==> config.mk <==
export PLATFORM = asap7
export DESIGN_NAME = if_id_queue_flat
export DESIGN_NICKNAME = d
export VERILOG_FILES = /design/src/rtl/if_id_queue_if.sv /design/src/rtl/if_id_queue.sv /design/src/flat_wrapper.sv
export SDC_FILE = /design/constraint.sdc
export NUM_CORES = 1
export LEC_CHECK = 0
export BUFFER_PORTS_ARGS = -buffer_cell BUFx2_ASAP7_75t_R
export CORE_MARGIN = 1
export CORE_UTILIZATION = 30
export CORNER = BC
export DETAILED_ROUTE_END_ITERATION = 10
export GPL_ROUTABILITY_DRIVEN = 0
export HOLD_SLACK_MARGIN = 8.0
export PLACE_DENSITY = 0.58
export REMOVE_ABC_BUFFERS = 1
export SKIP_LAST_GASP = 1
export SYNTH_ARGS = -nofsm -noshare
export SYNTH_HDL_FRONTEND = slang
export SYNTH_SLANG_ARGS = --single-unit
==> constraint.sdc <==
# times in ps, capacitances in fF
create_clock -name clk -period 271 [get_ports clk]
set_input_delay 54.2 -clock clk [delete_from_list [all_inputs] [get_ports clk]]
set_output_delay 54.2 -clock clk [all_outputs]
set_load 2 [all_outputs]
==> src/rtl/if_id_queue_if.sv <==
// if_id_queue_if: IF -> queue -> ID handshake bundle.
//   master : fetch/decode side (drives in_*, out_ready, flush)
//   slave  : queue side (drives in_ready, out_*, count)
//   in_valid/in_ready/in_instr/in_pc : push channel from IF
//   out_valid/out_ready/out_instr/out_pc : pop channel to ID
//   flush : discard all queued entries
//   count : occupancy, 0..DEPTH
interface if_id_queue_if #(
    parameter int DEPTH = 4
);
    logic                     in_valid;
    logic                     in_ready;
    logic [31:0]              in_instr;
    logic [31:0]              in_pc;
    logic                     out_valid;
    logic                     out_ready;
    logic [31:0]              out_instr;
    logic [31:0]              out_pc;
    logic                     flush;
    logic [$clog2(DEPTH):0]   count;

    modport master (
        output in_valid, in_instr, in_pc, out_ready, flush,
        input  in_ready, out_valid, out_instr, out_pc, count
    );

    modport slave (
        input  in_valid, in_instr, in_pc, out_ready, flush,
        output in_ready, out_valid, out_instr, out_pc, count
    );
endinterface

==> src/rtl/if_id_queue.sv <==
// if_id_queue: DEPTH-entry instruction/PC FIFO between fetch and decode.
// Presents NOP with PC 0 when empty; flush drops every entry in one cycle.
//   clk   : rising-edge clock
//   rst_n : asynchronous active-low reset (pointers/count only)
//   q     : slave side of if_id_queue_if (push, pop, flush, count)
// DEPTH must be a power of two >= 2 so the pointers wrap naturally.
module if_id_queue #(
    parameter int          DEPTH = 4,
    parameter logic [31:0] NOP   = 32'hC8000000
) (
    input  logic          clk,
    input  logic          rst_n,
    if_id_queue_if.slave  q
);
    localparam int AW = $clog2(DEPTH);
    localparam int CW = AW + 1;

    typedef struct packed {
        logic [31:0] instr;
        logic [31:0] pc;
    } entry_t;

    entry_t          mem [DEPTH];
    logic [AW-1:0]   wr_ptr;
    logic [AW-1:0]   rd_ptr;
    logic [CW-1:0]   cnt;
    logic            full;
    logic            empty;
    logic            push;
    logic            pop;

    assign full  = (cnt == CW'(DEPTH));
    assign empty = (cnt == '0);

    // Flush wins over both handshakes; neither side sees its transfer.
    assign push = q.in_valid  & ~full  & ~q.flush;
    assign pop  = q.out_ready & ~empty & ~q.flush;

    // Storage is not reset: only pointers/count define validity.
    always_ff @(posedge clk) begin
        if (push) mem[wr_ptr] <= '{instr: q.in_instr, pc: q.in_pc};
    end

    always_ff @(posedge clk or negedge rst_n) begin
        if (!rst_n) begin
            wr_ptr <= '0;
            rd_ptr <= '0;
            cnt    <= '0;
        end else if (q.flush) begin
            wr_ptr <= '0;
            rd_ptr <= '0;
            cnt    <= '0;
        end else begin
            if (push) wr_ptr <= wr_ptr + AW'(1);
            if (pop)  rd_ptr <= rd_ptr + AW'(1);
            cnt <= cnt + CW'(push) - CW'(pop);
        end
    end

    // Status comes from registered state only; data is a read of mem
    // gated by occupancy, so there is no same-cycle bypass.
    assign q.in_ready  = ~full;
    assign q.out_valid = ~empty;
    assign q.count     = cnt;
    assign q.out_instr = empty ? NOP   : mem[rd_ptr].instr;
    assign q.out_pc    = empty ? '0    : mem[rd_ptr].pc;
endmodule
==> src/flat_wrapper.sv <==
// flat-port wrapper written by rule: the top's interface ports become plain ports
module if_id_queue_flat 
#(
    parameter int          DEPTH = 4,
    parameter logic [31:0] NOP   = 32'hC8000000
)
  (clk, rst_n, q_in_valid, q_in_instr, q_in_pc, q_out_ready, q_flush, q_in_ready, q_out_valid, q_out_instr, q_out_pc, q_count);
  if_id_queue_if #(.DEPTH(DEPTH)) q_i ();
  input  logic clk;
  input  logic rst_n;
  input wire logic [$bits(q_i.in_valid)-1:0] q_in_valid;
  input wire logic [$bits(q_i.in_instr)-1:0] q_in_instr;
  input wire logic [$bits(q_i.in_pc)-1:0] q_in_pc;
  input wire logic [$bits(q_i.out_ready)-1:0] q_out_ready;
  input wire logic [$bits(q_i.flush)-1:0] q_flush;
  output wire logic [$bits(q_i.in_ready)-1:0] q_in_ready;
  output wire logic [$bits(q_i.out_valid)-1:0] q_out_valid;
  output wire logic [$bits(q_i.out_instr)-1:0] q_out_instr;
  output wire logic [$bits(q_i.out_pc)-1:0] q_out_pc;
  output wire logic [$bits(q_i.count)-1:0] q_count;
  assign q_i.in_valid = q_in_valid;
  assign q_i.in_instr = q_in_instr;
  assign q_i.in_pc = q_in_pc;
  assign q_i.out_ready = q_out_ready;
  assign q_i.flush = q_flush;
  assign q_in_ready = q_i.in_ready;
  assign q_out_valid = q_i.out_valid;
  assign q_out_instr = q_i.out_instr;
  assign q_out_pc = q_i.out_pc;
  assign q_count = q_i.count;
  if_id_queue #(.DEPTH(DEPTH), .NOP(NOP)) u_core (.clk(clk), .rst_n(rst_n), .q(q_i));
endmodule
==> metrics.md, run 1 <==
| Metric | Value |
|---|---|
| Starting Density | `30.4%` |
| Mapped Cells | `1,449` |
| Placed Area | `192 µm²` |
| DRC errors left | `0` |
| Fin area | `213 µm²` |
| Antenna Nets Post-Route | `0` |
| Die Ht | `26.6 µm` |
| PnR Total Power | `0.00791 W` |
| Failing checks | `negative setup slack` |
| Share of the clock period used by the worst path | `109%` |
| Post-synth top cells | `256 x DFFHQNx1, 208 x AO21x1, 198 x INVx1` |
| M4 Wirelength | `330 µm` |
| DP HPWL | `2640 µm` |
| WL/cell | `2.36 µm` |
| Fin util | `35.7%` |
| Worst hold start | `q_in_instr[15]` |
| Final setup violation count | `64` |
| Grt total ovfl | `0` |
| Max Fclk | `3.38 GHz` |
| DRT iter0 DRCs | `304` |
| Pins Over Slew Limit | `0` |
| Worst-skew pair later-pin latency | `65 ps` |
| Status | `finished with violations` |
| Leakage dissipation | `136 nW` |
| First-pass detailed-route iteration total | `4` |
| Final min period | `296 ps` |
| Antenna Cells | `0` |
| DIE AREA | `707 µm²` |
| Largest net degree at the start of global routing | `38` |
| Async S/R FF share, synth | `2.66%` |
| R2R Setup Slk | `24 ps` |
| RSZ-0062 raised after global routing | `yes` |
| Most frequent cell after synthesis | `DFFHQNx1` |
| Crit path max fanout | `9` |
| Core box area | `596 µm²` |
| Clock tree buffer depth | `3` |
| Setup TNS | `-1141 ps` |
| Wl on M2 | `1830 µm` |
| Max Clock Skew | `5.38 ps` |
| Dpl cells | `1,714` |
| Total number of vias | `13,000` |
| Final hold viol count | `0` |
| Worst EP arrival | `242 ps` |
| Avg Cell Area, Syn | `0.125 µm²` |
| H-tree depth | `1` |
| CP Launch Type | `register` |
| R2R Path Start | `u_core.q.count[0]` |
| Critical Path Sink Type | `output pin` |
| WL final | `4370 µm` |
| Fillers | `2,800` |
| Number of cell rows | `90` |
| Reg2reg end | `u_core.q.count[2]` |
| Required time of the critical path | `217 ps` |
| CTS Buf Count | `17` |
| Vias per Instance | `7.00` |
| Syn-to-layout area delta | `17.3%` |
| CTS root buffer | `BUFx8` |
| Io pins | `138` |
| Die span in x | `26.6 µm` |
| Fin nets | `1,731` |
| Largest cells by area after synthesis | `DFFHQNx1 41%, AO21x1 10%, OA211x2 8.5%` |
| HP Class | `input pin to register` |
| Main synth FF type | `DFFHQNx1` |
| Top Metal Used | `M5` |
| Maximum vdd drop | `7260 µV` |
| CTS tree | `done` |
| Slew @ Worst Pin | `127 ps` |
| Total track usage | `7.18%` |
| P per Cell Area | `37,100 nW/µm²` |
| Share of cells above drive strength 1 | `35.8%` |
| Port-buffer cells | `137` |
| Reg2reg path depth | `10` |
| Post-synth cell types | `29` |
| Slew margin rel. | `60.5%` |
| Cell taking the most area after synthesis | `DFFHQNx1` |
| Synthesis Warnings | `1` |
| Clk sink count | `263` |
| Flops & latches, synth | `263` |
| Finished Layout Cells | `1,851` |
| Worst hold stages | `3` |
| Max-cap violations | `0` |
| Setup CP Type | `register to output pin` |
| First-pass GRT wire length | `6490 µm` |
| Clock-pin transition on the worst setup and hold timing paths | `16 ps` |
| Sequential area share after synthesis | `42.6%` |
| Synth Cell Area | `181 µm²` |
| M3 WL post-DR | `2110 µm` |
| Hold endpoint | `u_core.mem[2][47]` |
| Vias in the first global route | `11,800` |
| Yosys top cell area share | `41.2%` |
| Final worst slack | `-25.2 ps` |
area by class of cell:
cell class / instances / area, µm² / share of cell area, %
multi-input combinational: 866 / 84.2 / 39.5
clock inverter: 7 / 1.15 / 0.541
inverter: 200 / 8.81 / 4.14
tap: 180 / 5.25 / 2.47
tie: 7 / 0.306 / 0.144
sequential: 263 / 77.3 / 36.3
timing repair buffer: 306 / 30.0 / 14.1
clock buffer: 22 / 5.79 / 2.72
placed cells by master (no fill, tap or decap), types with 4 or more instances in the layout:
cell type,Yosys,layout
DFFHQNx1,256,256
NOR2x1,129,129
AND2x2,6,6
AND3x1,66,65
BUFx3,19,62
BUFx6f,28,31
AO21x1,208,208
DFFASRHQNx1,7,7
NAND2x1,128,127
OA211x2,132,132
AOI21x1,64,64
OA21x2,63,63
INVx3,0,4
BUFx12f,0,20
INVx1,198,197
OR3x1,5,5
BUFx16f,0,15
AO21x2,48,48
BUFx4f,6,10
BUFx2,66,182
TIEHIx1,1,7
where the power goes:
group	internal [W]	total, W	switching (W)
sequential	0.00278	0.00333	0.000550
combinational	0.00195	0.00339	0.00144
clock	0.000616	0.00119	0.000575
total	0.00534	0.00791	0.00256
sequential cells by signal, summed over array words and instances, names as in the netlist:
| name | count |
|---|---|
| u_core.mem | 256 |
| u_core.q.count | 3 |
| u_core.rd_ptr | 2 |
| u_core.wr_ptr | 2 |
per-layer routing:
| layer | track usage, % | vias up |
|---|---|---|
| M6 | 0 | 0 |
| M4 | 1.29 | 98 |
| M7 | 0 | - |
| M1 | - | 5172 |
| M3 | 14.7 | 607 |
| M2 | 17.5 | 7083 |
| M5 | 1.35 | 0 |
critical path, cell delays in order (launching register included):
cell         delay (ps)
DFFASRHQNx1          43
BUFx6f               19
BUFx12f              17
BUFx12f              19
NAND2x1               6
OA211x2              28
OA21x2               17
BUFx2                15
through the flow:
stage	hold slack, ps	setup WS [ps]
finish	15.4	-25.2
global route	12.8	-32.8
CTS	12.1	-22.3
detailed placement	45.9	12.7
global placement	45.7	19.1
floorplan	37.3	-493
cells by family (layout without fill, tap and decap cells):
family / after synthesis / in the layout / share of synthesized area [%]
simple gates: 342 / 342 / 16.7
flops: 263 / 263 / 42.6
fa+ha+maj: 1 / 1 / 0.113
other cells: 1 / 7 / 0.0241
buf+inv: 319 / 535 / 11.0
xor+xnor: 5 / 5 / 0.450
compound gates: 518 / 518 / 29.1
worst max-delay path by stage:
stage	from	endpoint	slack, ps	depth (start not counted)
detailed placement	u_core.q.count[0]	u_core.q.count[2]	13	8
CTS	u_core.rd_ptr[1]	q_out_instr[6]	-22	5
global placement	u_core.q.count[0]	u_core.q.count[2]	19	8
floorplan	u_core.rd_ptr[0]	q_out_instr[0]	-493	2
finish	u_core.rd_ptr[0]	q_out_pc[17]	-25	7
global route	u_core.rd_ptr[0]	q_out_pc[17]	-33	7
what timing repair did:
item                                    in CTS  in global routing
endpoints found under the setup margin      65                 65
hold endpoints to repair                   200                  0
pin swaps                                   26                 17
gates cloned                                20                  7
setup buffers                                5                 10
resized for setup                           90                 37
hold buffers                                67                  0
Power figures use the tool's default switching activity.
==> run 2: changes to the inputs <==
--- a/config.mk
+++ b/config.mk
@@ -5,6 +5,7 @@
 export SDC_FILE = /design/constraint.sdc
 export NUM_CORES = 1
 export LEC_CHECK = 0
+export ABC_AREA = 1
 export BUFFER_PORTS_ARGS = -buffer_cell BUFx2_ASAP7_75t_R
 export CORE_MARGIN = 1
 export CORE_UTILIZATION = 30
==> run 2 against run 1 <==
Combinational power is 16% higher. First-iteration DRC count is 55% lower. Register-to-register slack worse by 22 ps. Die area is 9.7% higher. Routed wire length is 24% higher. Area after synthesis is 11% higher. Highest routed layer unchanged. Via count is 13% higher. Clock-buffer cell count is 1 lower. Sequential share of layout area is 3.8 points lower. The run still ends with negative setup slack unresolved. Cell count is 11% higher. Clock power hardly changed. Worst hold slack worse by 2.6 ps.
==> metrics.md, run 2 <==
| Metric | Value |
|---|---|
| WL/cell | `2.66 µm (+12%)` |
| Dpl cells | `1,901 (+11%)` |
| H-tree depth | `1 (unchanged)` |
| Final hold viol count | `0 (unchanged)` |
| WL final | `5440 µm (+24%)` |
| Simple-gate share of the synthesized area | `12.4% (-4.3 points)` |
| CTS tree | `done` |
| Flop pwr share | `36.7% (-5.4 points)` |
| Mapped Cells | `1,608 (+11%)` |
| Psw | `0.00313 W (+22%)` |
| Most frequent cell after synthesis | `OAI21x1` |
| Grt total ovfl | `0 (unchanged)` |
| Cell taking the most area after synthesis | `DFFHQNx1` |
| Port-buffer cells | `137 (unchanged)` |
| Biggest register | `u_core.mem` |
| Flops & latches, synth | `263 (unchanged)` |
| Final setup violation count | `64 (unchanged)` |
| First-pass GRT wire length | `7740 µm (+19%)` |
| Main synth FF type | `DFFHQNx1` |
| Max-cap violations | `0 (unchanged)` |
| Share of the clock period used by the worst path | `109% (-0.61 points)` |
| Worst hold stages | `4 (+1)` |
| CP Launch Type | `register` |
| DRC errors left | `0 (unchanged)` |
| Largest family of logic cells by synthesized area | `compound AO/OA/AOI/OAI gates` |
| Most common cell after layout, fill and taps aside | `OAI21x1` |
| Commonest non-fill, non-tap cells in the layout | `390 x OAI21x1, 264 x INVx1, 256 x DFFHQNx1, 254 x AO21x1, 161 x BUFx2` |
| Fin nets | `1,867 (+7.9%)` |
| RSZ-0062 raised after global routing | `yes` |
| Placed Area | `216 µm² (+12%)` |
| Sequential area share after synthesis | `38.5% (-4.1 points)` |
| Maximum vdd drop | `7310 µV (+0.69%)` |
| M4 Wirelength | `475 µm (+44%)` |
| PnR Total Power | `0.00813 W (+2.9%)` |
| CTS root buffer | `BUFx8` |
| Io pins | `138 (unchanged)` |
| Core box area | `662 µm² (+11%)` |
| Vias in the first global route | `13,500 (+14%)` |
| Required time of the critical path | `217 ps (about the same)` |
| DIE AREA | `776 µm² (+9.7%)` |
| Critical Path Sink Type | `output pin` |
| HP Class | `input pin to register` |
| Antenna Nets Post-Route | `0 (unchanged)` |
| Post-synth top cells | `390 x OAI21x1, 267 x INVx1, 256 x DFFHQNx1` |
| Status | `finished with violations` |
| CP max stage delay | `54 ps (+12 ps)` |
| Slew @ Worst Pin | `183 ps (+56.0 ps)` |
| DP HPWL | `3090 µm (+17%)` |
| Vias per Instance | `7.19 (+2.7%)` |
| Setup CP Type | `register to output pin` |
| Failing checks | `negative setup slack` |
| Switching share of power | `38.5% (+6.0 points)` |
| Finished Layout Cells | `2,046 (+11%)` |
| Synthesis Warnings | `1 (unchanged)` |
| Reg2reg path depth | `8 (-2)` |
| M3 WL post-DR | `2580 µm (+22%)` |
| Worst-path cell chain | `BUFx3 -> BUFx16f -> AO21x1 -> AO21x1 -> AOI21x1 -> BUFx3` |
| Max Clock Skew | `6.27 ps (+0.888 ps)` |
| DRT iter0 DRCs | `137 (-55%)` |
| Clock-pin transition on the worst setup and hold timing paths | `17 ps (+2 ps)` |
| Post-synthesis adder-cell area fraction | `0.102% (-0.011 points)` |
| Wl on M2 | `2280 µm (+24%)` |
| Pre-CTS setup slack | `20.6 ps (+7.91 ps)` |
| Max Fclk | `3.39 GHz (+0.56%)` |
| Final worst slack | `-23.6 ps (+1.65 ps)` |
| Post-synthesis compound-gate area fraction | `37.7% (+8.6 points)` |
| First-pass detailed-route iteration total | `4 (unchanged)` |
| Largest cells by area after synthesis | `DFFHQNx1 37%, OAI21x1 23%, AO21x1 11%` |
| Yosys top cell area share | `37.2% (-3.9 points)` |
| P_int | `0.00501 W (-6.3%)` |
| Share of cells above drive strength 1 | `19.6% (-16 points)` |
| Final min period | `295 ps (-1.65 ps)` |
| Comb pwr share | `48.2% (+5.3 points)` |
| Async S/R FF share, synth | `2.66% (unchanged)` |
| Post-synth cell types | `25 (-14%)` |
| Number of cell rows | `95 (+5.6%)` |
| Syn-to-layout area delta | `18.4%` |
| Starting Density | `30.3% (-0.16 points)` |
| Max FFs per register | `256 (unchanged)` |
| Avg Cell Area, Syn | `0.125 µm² (-0.37%)` |
| Leakage dissipation | `143 nW (+5.5%)` |
| CTS Buf Count | `17 (unchanged)` |
| Slew margin rel. | `43.0% (-17 points)` |
| P per Cell Area | `34,300 nW/µm² (-7.7%)` |
| Total number of vias | `14,700 (+13%)` |
| Fin area | `237 µm² (+12%)` |
| Die Ht | `27.9 µm (+4.8%)` |
| Total track usage | `8.00% (+0.82 points)` |
| Fillers | `3,218 (+15%)` |
| Slowest CP cell | `DFFASRHQNx1` |
| Synth Cell Area | `201 µm² (+11%)` |
| Fin Hold WS | `12.8 ps (-2.57 ps)` |
| Die span in x | `27.9 µm (+4.8%)` |
| Crit path max fanout | `14 (+5)` |
| Largest net degree at the start of global routing | `65 (+71%)` |
| R2R Setup Slk | `2 ps (-22 ps)` |
| Antenna Cells | `0 (unchanged)` |
| Worst-skew pair later-pin latency | `68 ps (+3 ps)` |
| XOR/XNOR Fraction of Synth Area | `0.240% (-0.21 points)` |
| Clock tree buffer depth | `3 (unchanged)` |
| Pins Over Slew Limit | `0 (unchanged)` |
| Worst EP arrival | `240 ps (-2 ps)` |
| Clock share of power | `15.0% (about the same)` |
| Clk sink count | `263 (unchanged)` |
==> run 2: changes by cell type after synthesis, moves of 28 or more <==
cell and change:
OAI21x1 +387, OA211x2 -132, NOR2x1 -121, INVx1 +69, NAND3x1 +68, AND3x1 -64, OA21x2 -59, BUFx2 +49
AO21x2 -48, AO21x1 +46, BUFx6f -28
==> run 2: worst max-delay path: cells and delay by family, from the launching register on <==
family,cells,cell delay [ps]
flip-flops,1,54
buffers and inverters,3,57
AO/OA/AOI/OAI,3,48
==> run 2: per-stage QoR <==
step / TNS [ps] / util [%]
after detailed placement: 0 / 32.6
after floorplan: -206337 / -
after CTS: -981 / 35.2
final: -1129 / 35.8
after global placement: -805 / 32.6
after global routing: -1905 / 35.8
==> run 2: power by group through the flow <==
stage / Clock (W) / Combinational, W / Sequential (W)
5_1_grt: 0.00128 / 0.00413 / 0.00302
2_1_floorplan: 0 / 0.00286 / 0.00309
3_5_place_dp: 0 / 0.00347 / 0.00305
6_report: 0.00122 / 0.00392 / 0.00299
4_1_cts: 0.00124 / 0.00377 / 0.00299
3_3_place_gp: 0 / 0.00343 / 0.00304
==> run 2: cell families (layout without fill, tap and decap cells) <==
kind of cell | Yosys count | count (layout)
AOI/OAI and AO/OA | 712 | 712
xor gates and xnor gates | 3 | 3
adders and majority gates | 1 | 1
buffers and inverters | 403 | 597
DFF | 263 | 263
other | 1 | 7
and+or+nand+nor | 225 | 225
==> run 2: what timing repair did <==
| item | CTS | global route |
|---|---|---|
| endpoints found under the setup margin | 64 | 64 |
| gates resized for setup | 62 | 62 |
| pin swaps | 11 | 23 |
| hold endpoints to repair | 263 | 0 |
| hold buffers | 68 | 0 |
| cloned | 10 | 13 |
| setup buffers | 15 | 9 |
==> run 2: cell type report <==
| cell class | instances | area (µm²) | area share, % |
|---|---|---|---|
| tie | 7 | 0.306 | 0.129 |
| sequential | 263 | 77.3 | 32.6 |
| clock buffer | 21 | 5.83 | 2.46 |
| clock inverter | 9 | 1.12 | 0.473 |
| timing repair inverter | 2 | 0.248 | 0.104 |
| timing repair buffer | 297 | 32.0 | 13.5 |
| multi-input combinational | 941 | 102 | 42.8 |
| tap | 238 | 6.94 | 2.92 |
| inverter | 268 | 11.9 | 5.01 |
==> run 2: routing by layer <==
metal  part of all wire (%)  GRT usage, %  vias to the layer above
M1                        -             -                     5581
M2                       42          20.1                     8229
M3                       47          16.1                      795
M4                      8.7          1.45                      101
M5                      1.9          1.15                        0
M6                        0             0                        0
M7                        0             0                        -
==> run 2: worst paths after layout <==
kind / startpoint / to
max reg2reg: u_core.q.count[1] / u_core.mem[2][20]
max: u_core.rd_ptr[1] / q_out_instr[23]
min: q_in_instr[17] / u_core.mem[0][49]
min in group asynchronous: rst_n / u_core.q.count[1]
min reg2reg: u_core.mem[0][59] / u_core.mem[0][59]
max in group asynchronous: rst_n / u_core.q.count[0]
==> run 3: changes to the inputs <==
--- a/config.mk
+++ b/config.mk
@@ -7,13 +7,15 @@
 export LEC_CHECK = 0
 export ABC_AREA = 1
 export BUFFER_PORTS_ARGS = -buffer_cell BUFx2_ASAP7_75t_R
+export CELL_PAD_IN_SITES_DETAIL_PLACEMENT = 1
+export CELL_PAD_IN_SITES_GLOBAL_PLACEMENT = 2
 export CORE_MARGIN = 1
 export CORE_UTILIZATION = 30
 export CORNER = BC
 export DETAILED_ROUTE_END_ITERATION = 10
 export GPL_ROUTABILITY_DRIVEN = 0
 export HOLD_SLACK_MARGIN = 8.0
-export PLACE_DENSITY = 0.58
+export PLACE_DENSITY = 0.76
 export REMOVE_ABC_BUFFERS = 1
 export SKIP_LAST_GASP = 1
 export SYNTH_ARGS = -nofsm -noshare
==> run 3 against run 2 <==
The flow still finishes with violations (negative setup slack). Non-clock buffer count decreased by 5. Clock skew shrank 0.71 ps. Sequential cell count is the same. Utilization shrank 0.60 points. Fmax increased by 2.5%. Combinational power shrank 5%. Sequential share of layout area rose by 0.56 points. Critical endpoint is now q_out_pc[9]. Largest cell class unchanged.
==> metrics.md, run 3 (synthesis results as in run 2) <==
| Metric | Value |
|---|---|
| Setup CP Type | `register to output pin` |
| WL/cell | `2.58 µm (-2.9%)` |
| Final worst slack | `-16.4 ps (+7.14 ps)` |
| Max Fclk | `3.48 GHz (+2.5%)` |
| Worst hold start | `q_in_pc[18]` |
| Reg2reg end | `u_core.mem[1][43]` |
| Grt total ovfl | `0 (unchanged)` |
| PnR Total Power | `0.00791 W (-2.7%)` |
| H-tree depth | `1 (unchanged)` |
| R2R Setup Slk | `16 ps (+14 ps)` |
| M3 usage | `16.6% (+0.48 points)` |
| Final setup violation count | `64 (unchanged)` |
| Die Ht | `27.9 µm (unchanged)` |
| Biggest register | `u_core.mem` |
| Commonest non-fill, non-tap cells in the layout | `390 x OAI21x1, 265 x INVx1, 256 x DFFHQNx1, 254 x AO21x1, 182 x BUFx2` |
| Global route hottest layer | `M2` |
| M3 WL post-DR | `2570 µm (-0.31%)` |
| Fin area | `233 µm² (-1.7%)` |
| Number of cell rows | `95 (unchanged)` |
| DP HPWL | `3340 µm (+8.1%)` |
| CTS tree | `done` |
| Fillers | `3,852 (+20%)` |
| Wl on M2 | `2260 µm (-0.75%)` |
| Max-cap violations | `0 (unchanged)` |
| RSZ-0062 raised after global routing | `yes` |
| Vias in the first global route | `14,000 (+3.3%)` |
| Grt M2 use | `19.9% (-0.22 points)` |
| Clk sink count | `263 (unchanged)` |
| Share of cells above drive strength 1 | `19.4% (-0.28 points)` |
| Total number of vias | `14,600 (-0.88%)` |
| Max FFs per register | `256 (unchanged)` |
| Pins Over Slew Limit | `0 (unchanged)` |
| Crit path max fanout | `18 (+4)` |
| Slew @ Worst Pin | `213 ps (+30.4 ps)` |
| Max Clock Skew | `5.56 ps (-0.713 ps)` |
| First-pass GRT wire length | `7860 µm (+1.6%)` |
| Placed Area | `216 µm² (+0.39%)` |
| Io pins | `138 (unchanged)` |
| GR M4 Demand/Resource | `1.25% (-0.20 points)` |
| DIE AREA | `776 µm² (unchanged)` |
| Total track usage | `8.05% (+0.050 points)` |
| Maximum vdd drop | `7340 µV (+0.29%)` |
| Core box area | `662 µm² (unchanged)` |
| R2R Path Start | `u_core.q.count[0]` |
| Final min period | `287 ps (-7.14 ps)` |
| Antenna Cells | `0 (unchanged)` |
| Reg2reg path depth | `7 (-1)` |
| Clock-pin transition on the worst setup and hold timing paths | `14 ps (-3 ps)` |
| CP Launch Type | `register` |
| Worst-skew pair later-pin latency | `65 ps (-3 ps)` |
| Syn-to-layout area delta | `16.4%` |
| Worst EP arrival | `233 ps (-7 ps)` |
| Port-buffer cells | `137 (unchanged)` |
| Most common cell after layout, fill and taps aside | `OAI21x1` |
| Final hold viol count | `0 (unchanged)` |
| Worst hold stages | `3 (-1)` |
| Failing checks | `negative setup slack` |
| Largest net degree at the start of global routing | `65 (unchanged)` |
| Critical Path Sink Type | `output pin` |
| First-pass detailed-route iteration total | `4 (unchanged)` |
| Slew margin rel. | `33.4% (-9.5 points)` |
| Required time of the critical path | `217 ps (about the same)` |
| Clock tree buffer depth | `3 (unchanged)` |
| CTS Buf Count | `17 (unchanged)` |
| Starting Density | `30.3% (unchanged)` |
| Hold endpoint | `u_core.mem[0][18]` |
| Share of the clock period used by the worst path | `106% (-2.6 points)` |
| P per Cell Area | `33,900 nW/µm² (-1.0%)` |
| CTS root buffer | `BUFx8` |
| HP Class | `input pin to register` |
| Leakage dissipation | `137 nW (-4.5%)` |
| Vias per Instance | `7.14 (-0.63%)` |
| Die span in x | `27.9 µm (unchanged)` |
| DRC errors left | `0 (unchanged)` |
| WL final | `5270 µm (-3.1%)` |
| Setup TNS | `-774 ps (+355 ps)` |
| M4 Wirelength | `335 µm (-29%)` |
| DRT iter0 DRCs | `139 (+1.5%)` |
| Antenna Nets Post-Route | `0 (unchanged)` |
| Fin nets | `1,863 (-0.21%)` |
| Status | `finished with violations` |
-- run 3: worst max-delay path by stage --
stage / from / to / slack (ps) / cells after the start
6_report: u_core.rd_ptr[1] / q_out_pc[9] / -16 / 7
3_3_place_gp: q_in_valid / u_core.mem[1][60] / 38 / 6
4_1_cts: u_core.rd_ptr[1] / q_out_instr[7] / -20 / 7
3_5_place_dp: q_in_valid / u_core.mem[1][31] / 33 / 6
5_1_grt: u_core.rd_ptr[0] / q_out_pc[15] / -27 / 6
2_1_floorplan: u_core.q.count[0] / u_core.mem[0][0] / -1105 / 5
-- run 3: repair_timing --
action / in CTS / in global routing
hold endpoints to repair: 200 / 0
pin swaps: 1 / 11
gates cloned: 13 / 6
gates resized for setup: 50 / 45
hold buffers: 65 / 0
setup endpoints to repair: 64 / 64
setup buffers: 8 / 2
-- run 3: layer usage --
layer | up-vias | part of all wire (%)
M6 | 0 | 0
M7 | - | 0
M5 | 0 | 1.9
M3 | 586 | 49
M2 | 8309 | 43
M1 | 5572 | -
M4 | 110 | 6.4
-- run 3: cell type report --
class	instances	area, µm²	area share, %
multi-input cells	941	102	43.6
flip-flops and latches	263	77.3	33.1
repair buffers	292	28.4	12.2
inverters	268	11.9	5.11
well taps	238	6.94	2.97
clock buffers	25	6.21	2.66
tie cells	7	0.306	0.131
clock inverters	4	0.292	0.125
repair inverters	3	0.248	0.106
-- run 3: where the power goes --
| group | switching, W | internal, W |
|---|---|---|
| logic | 0.00210 | 0.00162 |
| clock network | 0.000549 | 0.000639 |
| registers | 0.000387 | 0.00261 |
-- run 3: worst max-delay path, cell delays in order (launching register included) --
cell and delay (ps):
DFFASRHQNx1 43, BUFx6f 18, INVx5 10, BUFx12f 15, AO21x1 23, AO21x1 17, AOI21x1 9, BUFx3 16
-- run 3: through the flow --
step | setup slack (ps) | std cells | hold slack [ps] | util (%)
CTS | -20.4 | 2035 | 8.55 | 35.1
detailed placement | 33.0 | 1920 | 34.1 | 32.7
finish | -16.4 | 2041 | 11.1 | 35.2
floorplan | -1105 | 1479 | 33.1 | -
global route | -26.6 | 2041 | 9.89 | 35.2
global placement | 37.6 | 1920 | 33.8 | 32.7
